<file path="config.mk">
export PLATFORM = ihp-sg13g2
export DESIGN_NAME = uart_mem_loader
export DESIGN_NICKNAME = d
export VERILOG_FILES = /design/src/rtl/loader_pkg.sv /design/src/rtl/uart_rx.sv /design/src/rtl/uart_mem_loader.sv
export SDC_FILE = /design/constraint.sdc
export NUM_CORES = 1
export LEC_CHECK = 0
export ABC_AREA = 1
export BUFFER_PORTS_ARGS = -buffer_cell sg13g2_buf_4
export CAP_MARGIN = 5
export CORE_MARGIN = 22
export CORE_UTILIZATION = 45
export CTS_CLUSTER_SIZE = 7
export DETAILED_ROUTE_END_ITERATION = 16
export GPL_TIMING_DRIVEN = 0
export PLACE_DENSITY = 0.67
export REMOVE_ABC_BUFFERS = 1
export SLEW_MARGIN = 20
export SYNTH_ARGS = -nofsm -noshare
export SYNTH_HDL_FRONTEND = slang
export SYNTH_HIERARCHICAL = 1
export SYNTH_SLANG_ARGS = --single-unit
</file>
<file path="constraint.sdc">
create_clock -name clk_in -period 2 [get_ports clk_in]
set_clock_uncertainty 0.15 [all_clocks]
set_input_delay 0.4 -clock clk_in [delete_from_list [all_inputs] [get_ports clk_in]]
set_output_delay 0.4 -clock clk_in [all_outputs]
set_load 0.02 [all_outputs]
</file>
<file path="src/rtl/loader_pkg.sv">
// Shared definitions for the UART program loader: FSM encodings and frame layout constants.
package loader_pkg;

   localparam logic [7:0]  SYNC_DEFAULT  = 8'hA5;
   localparam int unsigned WORD_BYTES    = 4;
   localparam logic [1:0]  LAST_BYTE_IDX = 2'(WORD_BYTES - 1);
   localparam logic [2:0]  RX_LAST_BIT   = 3'd7;

   typedef enum logic [2:0] {
      ST_IDLE,
      ST_ADDR_H,
      ST_ADDR_L,
      ST_CNT_H,
      ST_CNT_L,
      ST_DATA,
      ST_CSUM
   } ld_state_t;

   typedef enum logic [1:0] {
      RX_IDLE,
      RX_START,
      RX_DATA,
      RX_STOP
   } rx_state_t;

endpackage

</file>
<file path="src/rtl/uart_rx.sv">
// 8N1 UART receiver: 2-FF synchroniser, mid-bit sampling, start-bit glitch rejection.
module uart_rx
   import loader_pkg::*;
#(
   parameter int unsigned DIV = 16
) (
   input  logic       clk_in,
   input  logic       RST,
   input  logic       rxd,
   output logic       byte_valid,
   output logic [7:0] byte_data,
   output logic       frame_err
);

   localparam int unsigned    CW      = $clog2(DIV);
   localparam logic [CW-1:0]  HALF_M1 = CW'(DIV / 2 - 1);
   localparam logic [CW-1:0]  BIT_M1  = CW'(DIV - 1);

   rx_state_t       r_st, w_st_next;
   logic            r_meta, r_sync, r_prev;
   logic [CW-1:0]   r_cnt;
   logic [2:0]      r_bit;
   logic [7:0]      r_shift;
   logic            r_bv, r_ferr;
   logic            w_tick;

   always_comb begin
      w_tick    = (r_st == RX_START) ? (r_cnt == HALF_M1) : (r_cnt == BIT_M1);
      w_st_next = r_st;
      case (r_st)
         RX_IDLE:  if (r_prev && !r_sync) w_st_next = RX_START;
         // Line back high at the half-bit check means the edge was a glitch.
         RX_START: if (w_tick) w_st_next = r_sync ? RX_IDLE : RX_DATA;
         RX_DATA:  if (w_tick && (r_bit == RX_LAST_BIT)) w_st_next = RX_STOP;
         RX_STOP:  if (w_tick) w_st_next = RX_IDLE;
         default:  w_st_next = RX_IDLE;
      endcase
   end

   always_ff @(posedge clk_in) begin
      if (RST) r_st <= RX_IDLE;
      else     r_st <= w_st_next;
   end

   always_ff @(posedge clk_in) begin
      if (RST) begin
         r_meta  <= 1'b1;
         r_sync  <= 1'b1;
         r_prev  <= 1'b1;
         r_cnt   <= '0;
         r_bit   <= '0;
         r_shift <= '0;
         r_bv    <= 1'b0;
         r_ferr  <= 1'b0;
      end else begin
         r_meta <= rxd;
         r_sync <= r_meta;
         r_prev <= r_sync;
         r_cnt  <= ((r_st == RX_IDLE) || w_tick) ? '0 : r_cnt + CW'(1);
         r_bv   <= 1'b0;
         r_ferr <= 1'b0;
         if (w_tick) begin
            case (r_st)
               RX_START: r_bit <= '0;
               RX_DATA: begin
                  r_shift <= {r_sync, r_shift[7:1]};
                  r_bit   <= r_bit + 3'd1;
               end
               RX_STOP: begin
                  r_bv   <= r_sync;
                  r_ferr <= ~r_sync;
               end
               default: ;
            endcase
         end
      end
   end

   assign byte_valid = r_bv;
   assign byte_data  = r_shift;
   assign frame_err  = r_ferr;

endmodule

</file>
<file path="src/rtl/uart_mem_loader.sv">
// Receives a framed program image over UART and issues word writes, holding the CPU meanwhile.
module uart_mem_loader
   import loader_pkg::*;
#(
   parameter int unsigned CLK_HZ        = 100000000,
   parameter int unsigned BAUD          = 115200,
   parameter int unsigned ADDR_W        = 10,
   parameter logic [7:0]  SYNC          = SYNC_DEFAULT,
   parameter int unsigned TIMEOUT_BYTES = 16
) (
   input  logic              clk_in,
   input  logic              RST,
   input  logic              rxd,
   output logic              mem_we,
   output logic [ADDR_W-1:0] mem_addr,
   output logic [31:0]       mem_wdata,
   output logic              cpu_hold,
   output logic              load_done,
   output logic              load_err,
   output logic [15:0]       words_written
);

   localparam int unsigned DIV      = CLK_HZ / BAUD;
   localparam int unsigned TO_LIMIT = TIMEOUT_BYTES * 10 * DIV;
   localparam int unsigned TO_W     = $clog2(TO_LIMIT + 1);

   logic              w_bv, w_ferr;
   logic [7:0]        w_byte;
   ld_state_t         r_state, w_state_next;
   logic [7:0]        r_ahi;
   logic [15:0]       r_cnt;
   logic [7:0]        r_csum;
   logic [31:0]       r_word;
   logic [1:0]        r_idx;
   logic              r_we;
   logic [ADDR_W-1:0] r_addr;
   logic [15:0]       r_words;
   logic              r_done, r_err;
   logic [TO_W-1:0]   r_to;
   logic              w_set_done, w_set_err, w_timeout;

   uart_rx #(.DIV(DIV)) u_rx (
      .clk_in     (clk_in),
      .RST        (RST),
      .rxd        (rxd),
      .byte_valid (w_bv),
      .byte_data  (w_byte),
      .frame_err  (w_ferr)
   );

   always_comb begin
      w_state_next = r_state;
      w_set_done   = 1'b0;
      w_set_err    = 1'b0;
      w_timeout    = (r_to == TO_W'(TO_LIMIT - 1));
      case (r_state)
         ST_IDLE:   if (w_bv && (w_byte == SYNC)) w_state_next = ST_ADDR_H;
         ST_ADDR_H: if (w_bv) w_state_next = ST_ADDR_L;
         ST_ADDR_L: if (w_bv) w_state_next = ST_CNT_H;
         ST_CNT_H:  if (w_bv) w_state_next = ST_CNT_L;
         ST_CNT_L:  if (w_bv) w_state_next = ({r_cnt[7:0], w_byte} == 16'd0) ? ST_CSUM : ST_DATA;
         ST_DATA:   if (r_we && ((r_words + 16'd1) == r_cnt)) w_state_next = ST_CSUM;
         ST_CSUM: begin
            if (w_bv) begin
               w_state_next = ST_IDLE;
               w_set_done   = (w_byte == r_csum);
               w_set_err    = (w_byte != r_csum);
            end
         end
         default:   w_state_next = ST_IDLE;
      endcase
      if ((r_state != ST_IDLE) && (w_ferr || (w_timeout && !w_bv))) begin
         w_state_next = ST_IDLE;
         w_set_err    = 1'b1;
      end
   end

   always_ff @(posedge clk_in) begin
      if (RST) r_state <= ST_IDLE;
      else     r_state <= w_state_next;
   end

   always_ff @(posedge clk_in) begin
      if (RST) begin
         r_ahi   <= '0;
         r_cnt   <= '0;
         r_csum  <= '0;
         r_word  <= '0;
         r_idx   <= '0;
         r_we    <= 1'b0;
         r_addr  <= '0;
         r_words <= '0;
         r_done  <= 1'b0;
         r_err   <= 1'b0;
         r_to    <= '0;
      end else begin
         // Strobe lands the cycle after the word's 4th byte is assembled.
         r_we <= (r_state == ST_DATA) && w_bv && (r_idx == LAST_BYTE_IDX);
         r_to <= ((r_state == ST_IDLE) || w_bv) ? '0 : r_to + TO_W'(1);
         if (w_bv) begin
            case (r_state)
               ST_IDLE: begin
                  if (w_byte == SYNC) begin
                     r_csum  <= '0;
                     r_done  <= 1'b0;
                     r_err   <= 1'b0;
                     r_words <= '0;
                     r_idx   <= '0;
                  end
               end
               ST_ADDR_H: begin
                  r_ahi  <= w_byte;
                  r_csum <= r_csum ^ w_byte;
               end
               ST_ADDR_L: begin
                  r_addr <= ADDR_W'({r_ahi, w_byte});
                  r_csum <= r_csum ^ w_byte;
               end
               ST_CNT_H, ST_CNT_L: begin
                  r_cnt  <= {r_cnt[7:0], w_byte};
                  r_csum <= r_csum ^ w_byte;
               end
               ST_DATA: begin
                  r_word <= {r_word[23:0], w_byte};
                  r_idx  <= r_idx + 2'd1;
                  r_csum <= r_csum ^ w_byte;
               end
               default: ;
            endcase
         end
         if (r_we) begin
            r_addr  <= r_addr + ADDR_W'(1);
            r_words <= r_words + 16'd1;
         end
         if (w_set_done) r_done <= 1'b1;
         if (w_set_err)  r_err  <= 1'b1;
      end
   end

   assign mem_we        = r_we;
   assign mem_addr      = r_addr;
   assign mem_wdata     = r_word;
   assign cpu_hold      = (r_state != ST_IDLE);
   assign load_done     = r_done;
   assign load_err      = r_err;
   assign words_written = r_words;

endmodule
</file>
Yosys cells after proc, flatten, opt, wreduce, memory -nomap -nowiden:

Cells that the tools add are included.

* add/sub/neg operators: 6
* eq/ne operators: 30
* multiplexer cells: 38
* bitwise operators: 4
* reductions and logical operators: 49

Operator list (count)
* $mux W16: 4
* $mux W10: 3
* $reduce_bool A2 Y1: 13
* $mux W3: 7
* $pmux W3 S7: 1
* $add A10 B1 Y10 const B: 2
* $add A18 B1 Y18 const B: 1
* $eq A18 B18 Y1 const B: 1
* $ne A2 B1 Y1 const B: 9
* $add A16 B1 Y16 const B: 1
* $eq A16 B16 Y1: 1
* $logic_not A16 Y1: 1
* $pmux W8 S2: 1
* $reduce_and A3 Y1: 5
* $mux W2: 7
* $eq A3 B3 Y1 const B: 4
* $reduce_and A2 Y1: 6
* $mux W1: 11
* $eq A10 B10 Y1 const B: 1
* $eq A10 B9 Y1 const B: 1
* $eq A8 B8 Y1: 1
* $eq A8 B8 Y1 const B: 1
* $logic_and A1 B1 Y1: 8
* $mux W8: 1
* other kinds (23): 36

* register bits after elaboration: 138
* input bits: 3
* output and inout port bits: 62
* logic and storage cells: 148

Depth between registers and ports, before layout:

Gate-level depths: netlist of run 1.

* depth after elaboration: 7
* gate-level depth with buffers: 22
* depth with buffers taken out: 22

Modules after synthesis:

Netlist of run 1, hierarchy kept.

Modules (own cells, without submodules)
* uart_mem_loader: instances 1, cells each 673, area an instance 10104.1 um^2, seq. area each 5388.8 um^2
* uart_rx: instances 1, cells each 155, area an instance 2440.4 um^2, seq. area each 1371.7 um^2

Worst setup path before layout of run 1:

Ideal clock, no wire load.

* path kind: flip-flop to flip-flop
* start point: register r_words[0] (netlist: words_written[0])
* end point: register r_state[1]
* setup time: 0.123 ns
* arrival time: 1.760 ns
* data required time: 1.727 ns
* setup slack: -0.033 ns
* stages on the path, launching flop included: 16
* buffers on the path: 1
* period minus slack after synthesis: 2.033 ns
* cells stage by stage: dfrbpq_1 -> buf_16 -> nand3_1 -> nor3_2 -> nand4_1 -> nor3_2 -> nand3_1 -> nor3_2 -> nand3_1 -> nand2_1 -> nand2_1 -> nand2_1 -> nand3_1 -> nand2_2 -> nand3_1 -> a21oi_2

* longest elaborated chain between the ends: 5

RTL lines
* start, declared: RTL line uart_mem_loader.sv:37 `logic [15:0] r_words;`
* start signal, assigned: RTL line uart_mem_loader.sv:133 `r_words <= r_words + 16'd1;`
* $add A16 B1 Y16: RTL line uart_mem_loader.sv:62 `ST_DATA: if (r_we && ((r_words + 16'd1) == r_cnt)) w_state_next = ST_CSUM;`
* $eq A16 B16 Y1: RTL line uart_mem_loader.sv:62
* $logic_and A1 B1 Y1: RTL line uart_mem_loader.sv:62
* $ne A2 B2 Y1 (no line)
* $reduce_and A7 Y1 (no line)
* end signal, assigned: RTL line uart_mem_loader.sv:80 `else r_state <= w_state_next;`
* end, declared: RTL line uart_mem_loader.sv:29 `ld_state_t r_state, w_state_next;`

Every way passes these cells.
A chain may end at the register's enable or synchronous reset.

Final worst setup path of run 1:

* start point: register r_words[1] (netlist: words_written[1])
* end point: register r_state[0]

Same word-level chain as after synthesis.

==> impl_metrics.tcl, run 1 <==
set metrics [dict create \
    start_util 0.463 \
    syn-cell-area_um2 12500 \
    final_nets 1112 \
    first_pass_iters 4 \
    fin_area_um2 16300 \
    antennaDiodeCount 0 \
    wl_um 22600 \
    ys_ff_latch 138 \
    clkLatencyLatePin_ps 360 \
    synth_area_leader_cell "dfrbpq_1" \
    design.die.area_um2 44500 \
    crit_required_ps 2090 \
    hpwl_um 16600 \
    h-tree-depth 5 \
    top_usage_layer "Metal2" \
    coreArea_um2 27100 \
    drive_gt1_frac 0.148 \
    status "finished, violations left" \
    drv_slew 0 \
    yosys_warnings 4 \
    fin_crit_ps 2040 \
    antenna_found_initial 0 \
    relSlewSlack 0.880 \
    num_tap_cells 0 \
    clkSinkCount 138 \
    hold_viol 0 \
    max_slew.worst_pin.slew_ps 301 \
    die_w_um 211 \
    rows 43 \
    ir_drop_mv 4.65 \
    grt_max_degree 17 \
    metal2_usage 0.177 \
    fin_ws_ps -40.7 \
    synth_cell_type_count 31 \
    first_global_vias 5843 \
    violations "fanout limit, setup timing" \
    crit_arrival_ps 2130 \
    start_kind "flop" \
    portBuffers 64 \
    clk_path_buf_depth 3 \
    grt_setup_unrepaired "yes" \
    cp_max_fo 4 \
    critPathKind "reg -> reg" \
    power_density_nw_per_um2 443 \
    area_growth_syn_to_layout_pct 29.8 \
    synth.avg_cell_area_um2 15.2 \
    drtIter0Drc 222 \
    wl_per_cell_um 20.2 \
    ant_nets 0 \
    seq_area_frac_synth 0.539 \
    period_share 1.02 \
    num_vias 5897 \
    remaining_drc_errors 0 \
    drv_fanout 1 \
    place_area_um2 14500 \
    grt_util_metal4 0.000597 \
    detail_route.vias_per_cell 5.28 \
    synth_top_area_share 0.539 \
    use_metal3 0.107 \
    synth.area.top_cells "dfrbpq_1 54%, a21oi_1 6.7%, nand2_1 6.4%, nor2_1 5.4%, o21ai_1 4.6%" \
    io_pins 65 \
    gp_congestion 0.518 \
    grt_first_pass_wirelength_um 36500 \
    die_h_um 211 \
    tritoncts "done" \
    place_inst 1042 \
    hold_class "in -> reg" \
    cts_made_buffers 49 \
    clockRootBuffer "buf_8" \
    track_usage 0.0692 \
    max-cap-violations 0 \
    p_leak_nw 777 \
    cts.clk_slew.worst_paths_ps 20 \
    finalNonFillerCells 1117 \
    grt-ovfl-total 0 \
    setup_viol 2 \
    cp-end-kind "flop" \
    synthCells 828 \
    max_freq_ghz 0.490 \
]
==> flip-flops by register name, indices dropped and copies added, names as in the netlist, 2 cells and up <==
name and count:
mem_wdata 32, r_to 18, r_cnt 16, words_written 16, mem_addr 10, u_rx/r_cnt 10
r_csum 8, u_rx/byte_data 8, r_state 3, u_rx/r_bit 3, r_ahi 2, r_idx 2
u_rx/r_st 2
==> cell usage in the layout, fill, tap and decap left out, types with 11 or more instances in the layout <==
| cell | netlist | routed |
|---|---|---|
| buf_1 | 32 | 61 |
| nor3_1 | 51 | 50 |
| nor2b_1 | 14 | 12 |
| nor2_1 | 93 | 90 |
| nand2_2 | 5 | 16 |
| inv_1 | 96 | 104 |
| nand3_1 | 45 | 45 |
| tiehi | 2 | 138 |
| buf_8 | 1 | 33 |
| o21ai_1 | 64 | 64 |
| buf_16 | 1 | 16 |
| a21oi_1 | 93 | 93 |
| dfrbpq_1 | 138 | 134 |
| xnor2_1 | 13 | 13 |
| nand2_1 | 111 | 100 |
| xor2_1 | 11 | 11 |
| buf_4 | 0 | 65 |
==> where the power goes <==
group          internal (mW)  switching, mW
Combinational         0.0180         0.0691
Sequential              3.74        0.00370
Clock                   2.38          0.996
Total                   6.14           1.07
==> layout make-up <==
| type | instances | area (µm²) |
|---|---|---|
| Clock inverter | 10 | 54.4 |
| Timing Repair Buffer | 129 | 1410 |
| Clock buffer | 49 | 1500 |
| Multi-Input combinational cell | 552 | 4970 |
| Inverter | 101 | 566 |
| Fill cell | 1403 | 10800 |
| Sequential cell | 138 | 6770 |
| Tie cell | 138 | 1000 |
==> Yosys cell counts (all sizes together) <==
cell and n:
dfrbpq 138, nand3 45, nand3b 1, and2 2
o21ai 64, xnor2 13, nand2 116, nand2b 10
inv 101, nor2b 17, nor3 56, nand4 8
a22oi 8, buf 35, and3 1, a21oi 95
and4 1, tiehi 2, nor4 7, nor2 97
xor2 11
==> cells by family (layout without fill, tap and decap cells) <==
family,after synthesis,in the layout,share of synthesized area
other,2,138,0.00116
AO/OA/AOI/OAI,167,167,0.123
XOR/XNOR,24,24,0.0278
buffers and inverters,136,289,0.0696
AND/OR/NAND/NOR,361,361,0.240
flip-flops,138,138,0.539
==> final timing paths <==
path                               endpoint                           from  slack, ps  cells past startpoint
max                 r_state[0]$_SDFFE_PP0P_  words_written[1]$_SDFFE_PP0P_        -40                     15
min          words_written[14]$_SDFFE_PP0P_                            RST         30                      2
max reg2reg         r_state[0]$_SDFFE_PP0P_  words_written[1]$_SDFFE_PP0P_        -40                     15
min reg2reg          u_rx/r_sync$_SDFF_PP1_         u_rx/r_meta$_SDFF_PP1_        110                      1
==> metal layers <==
layer	vias up	wire length, µm
Metal1	3271	-
Metal5	-	0
Metal3	88	9390
Metal4	0	490
Metal2	2538	12700
==> through the flow <==
stage               hold WS (ps)  setup WS, ps  TNS (ps)  utilization  power (mW)
finish                      33.7         -40.7     -78.2        0.601        7.21
global route                8.30          -212      -456        0.601        7.41
CTS                         10.5          -140      -245        0.597        7.24
detailed placement           108          -411      -908        0.536        3.86
global placement             105          -793    -13930        0.523        3.85
floorplan                   94.2          -135     -2290            -        3.83
==> critical path: stages, from the launching register on <==
cell and delay (ps):
dfrbpq_2 200, nand3_1 140, nor3_2 130, nand4_1 190, nor3_2 160, nand3_1 170
nor3_2 160, nand3_1 140, buf_1 110, nand3_1 50, nand2_1 50, nand3_1 60
nand2_2 60, nand3_1 50, nand2_1 50, nor2_1 50
==> timing repair <==
action                                  4_1_cts  5_1_grt
hold buffers                                  0        0
setup buffers                                 9       10
endpoints found under the setup margin        4       20
gates resized for setup                       6       25
pin swaps                                    11       18
No activity file was read; power rests on OpenSTA's default activity.
==> run 2, diff against run 1 <==
--- a/config.mk
+++ b/config.mk
@@ -14,6 +14,7 @@
 export DETAILED_ROUTE_END_ITERATION = 16
 export GPL_TIMING_DRIVEN = 0
 export PLACE_DENSITY = 0.67
+export RECOVER_POWER = 25
 export REMOVE_ABC_BUFFERS = 1
 export SLEW_MARGIN = 20
 export SYNTH_ARGS = -nofsm -noshare
==> constraint.sdc (replaced) <==
create_clock -name clk_in -period 2 [get_ports clk_in]
set_clock_uncertainty 0.15 [all_clocks]
set_input_delay 0.4 -clock clk_in [delete_from_list [all_inputs] [get_ports clk_in]]
set_output_delay 0.4 -clock clk_in [all_outputs]
set_load 0.05 [all_outputs]
==> run 2 against run 1 <==
The flow still finishes with violations (fanout limit, setup timing). Global-route usage unchanged. Design area down 2.0%. Register-to-register slack about the same. Critical path depth unchanged. Wire length up 0.16%. Count of clock-buffer cells in the layout unchanged. Non-clock buffer count unchanged. Clock power about the same. Worst hold slack better by 12 ps. Critical path type unchanged.
==> impl_metrics.tcl, run 2 (synthesis results as in run 1) <==
set metrics [dict create \
    ant_nets 0 \
    slowest_stage "dfrbpq_2" \
    r2r_start "words_written[1]$_SDFFE_PP0P_" \
    relSlewSlack 0.883 \
    cts_made_buffers 49 \
    max_freq_ghz 0.489 \
    r2r-end "r_state[0]$_SDFFE_PP0P_" \
    metal4WireLength_um 563 \
    ir_drop_mv 4.65 \
    start_util 0.463 \
    die_w_um 211 \
    max_slew.worst_pin.slew_ps 294 \
    drive_gt1_frac 0.107 \
    die_h_um 211 \
    setup_viol 2 \
    grt-ovfl-total 0 \
    hold_class "in -> reg" \
    h-tree-depth 5 \
    status "finished, violations left" \
    cp-endpoint "r_state[0]$_SDFFE_PP0P_" \
    hpwl_um 16600 \
    final_common_cell "tiehi" \
    crit_arrival_ps 2140 \
    path_cells "nand3_1, nor3_2, nand4_1, nor3_2, nand3_1, nor3_2, nand3_1, buf_1, nand3_1, nand2_1, nand3_1, nand2_2, nand3_1, nand2_1, nor2_1" \
    cp-end-kind "flop" \
    first_pass_iters 5 \
    cp_max_fo 4 \
    drv_fanout 1 \
    rows 43 \
    remaining_drc_errors 0 \
    start_kind "flop" \
    fin_area_um2 16000 \
    holdBufCountCts 0 \
    power_density_nw_per_um2 452 \
    crit_top_cell "nand3_1" \
    antenna_found_initial 0 \
    final_nets 1112 \
    detail_route.vias_per_cell 5.28 \
    cts.clk_slew.worst_paths_ps 20 \
    startpoint "words_written[1]$_SDFFE_PP0P_" \
    drv_slew 0 \
    num_vias 5895 \
    violations "fanout limit, setup timing" \
    fin_crit_ps 2050 \
    num_tap_cells 0 \
    largest_reg_flops 32 \
    crit_required_ps 2090 \
    wl_um 22600 \
    r2r_cells 15 \
    clk_path_buf_depth 3 \
    hold_viol 0 \
    final_cell_mix "138 x tiehi, 134 x dfrbpq_1, 105 x inv_1, 104 x buf_1, 100 x nand2_1" \
    area_growth_syn_to_layout_pct 27.2 \
    clockRootBuffer "buf_8" \
    period_share 1.02 \
    fin_ws_ps -45.6 \
    clkLatencyLatePin_ps 360 \
    coreArea_um2 27100 \
    portBuffers 64 \
    grt_max_degree 17 \
    grt_first_pass_wirelength_um 36500 \
    p_leak_nw 783 \
    fin_util 0.590 \
    r2r_setup_slack_ps -50 \
    io_pins 65 \
    highest_layer "Metal4" \
    antennaDiodeCount 0 \
    tritoncts "done" \
    max-cap-violations 0 \
    finalPower_mw 7.21 \
    grt_setup_unrepaired "yes" \
    slowest_delay_ps 200 \
    critPathKind "reg -> reg" \
    drt-metal2-wl_um 12600 \
    wl_per_cell_um 20.3 \
    track_usage 0.0692 \
    design.die.area_um2 44500 \
    drtIter0Drc 224 \
    wl_metal3_um 9410 \
    clkSinkCount 138 \
    first_global_vias 5843 \
    place_area_um2 14500 \
    gp_congestion 0.518 \
]
==> run 2: cell count changes in the layout (fill, tap and decap cells not counted) <==
cell	before	now
a21oi_1	93	94
a21oi_2	2	1
buf_1	61	104
buf_4	65	22
inv_1	104	105
inv_2	6	5
==> run 2: metal layers <==
| metal | vias up | global-route usage |
|---|---|---|
| Metal5 | - | 0 |
| Metal4 | 0 | 0.000597 |
| Metal3 | 87 | 0.107 |
| Metal2 | 2546 | 0.177 |
| Metal1 | 3262 | - |
==> run 2: repair_timing <==
| action | 4_1_cts | 5_1_grt |
|---|---|---|
| setup buffers | 9 | 10 |
| endpoints found under the setup margin | 4 | 20 |
| cloned | 0 | 0 |
| pin swaps | 11 | 18 |
| gates resized for setup | 6 | 25 |
==> run 2: final cells by class <==
class / count / area [µm²]
clock buffers: 49 / 1500
clock inverters: 10 / 54.4
fillers: 1443 / 11100
inverters: 101 / 564
multi-input cells: 552 / 4970
flip-flops and latches: 138 / 6770
tie cells: 138 / 1000
repair buffers: 129 / 1100
==> run 2: critical path: cells and delay by family (launching register included) <==
family        cells  cell delay [ps]
simple gates     14             1470
buf+inv           1              110
flops             1              200
==> run 2: through the flow <==
step	std cells	hold WS, ps	setup TNS (ps)	setup WS [ps]
global placement	993	105	-13930	-793
detailed placement	1042	108	-908	-411
global route	1117	21.9	-456	-212
finish	1117	45.9	-88.5	-45.6
floorplan	929	94.2	-2550	-141
CTS	1110	10.5	-245	-140
==> run 2: report_power, final <==
part / switching [mW] / total (mW) / internal, mW
clock network: 0.997 / 3.38 / 2.38
logic: 0.0691 / 0.0865 / 0.0173
registers: 0.00355 / 3.74 / 3.74
total: 1.07 / 7.21 / 6.14
==> run 2: worst min-delay path by stage <==
stage                                       from                        endpoint  slack [ps]  cells past startpoint
after CTS                                    RST  words_written[14]$_SDFFE_PP0P_          10                      2
after global routing                         rxd          u_rx/r_meta$_SDFF_PP1_          20                      2
after global placement    u_rx/r_meta$_SDFF_PP1_          u_rx/r_sync$_SDFF_PP1_         100                      1
final                                        rxd          u_rx/r_meta$_SDFF_PP1_          50                      2
after detailed placement  u_rx/r_meta$_SDFF_PP1_          u_rx/r_sync$_SDFF_PP1_         110                      1
after floorplan           u_rx/r_sync$_SDFF_PP1_       u_rx/frame_err$_SDFF_PP0_          90                      1
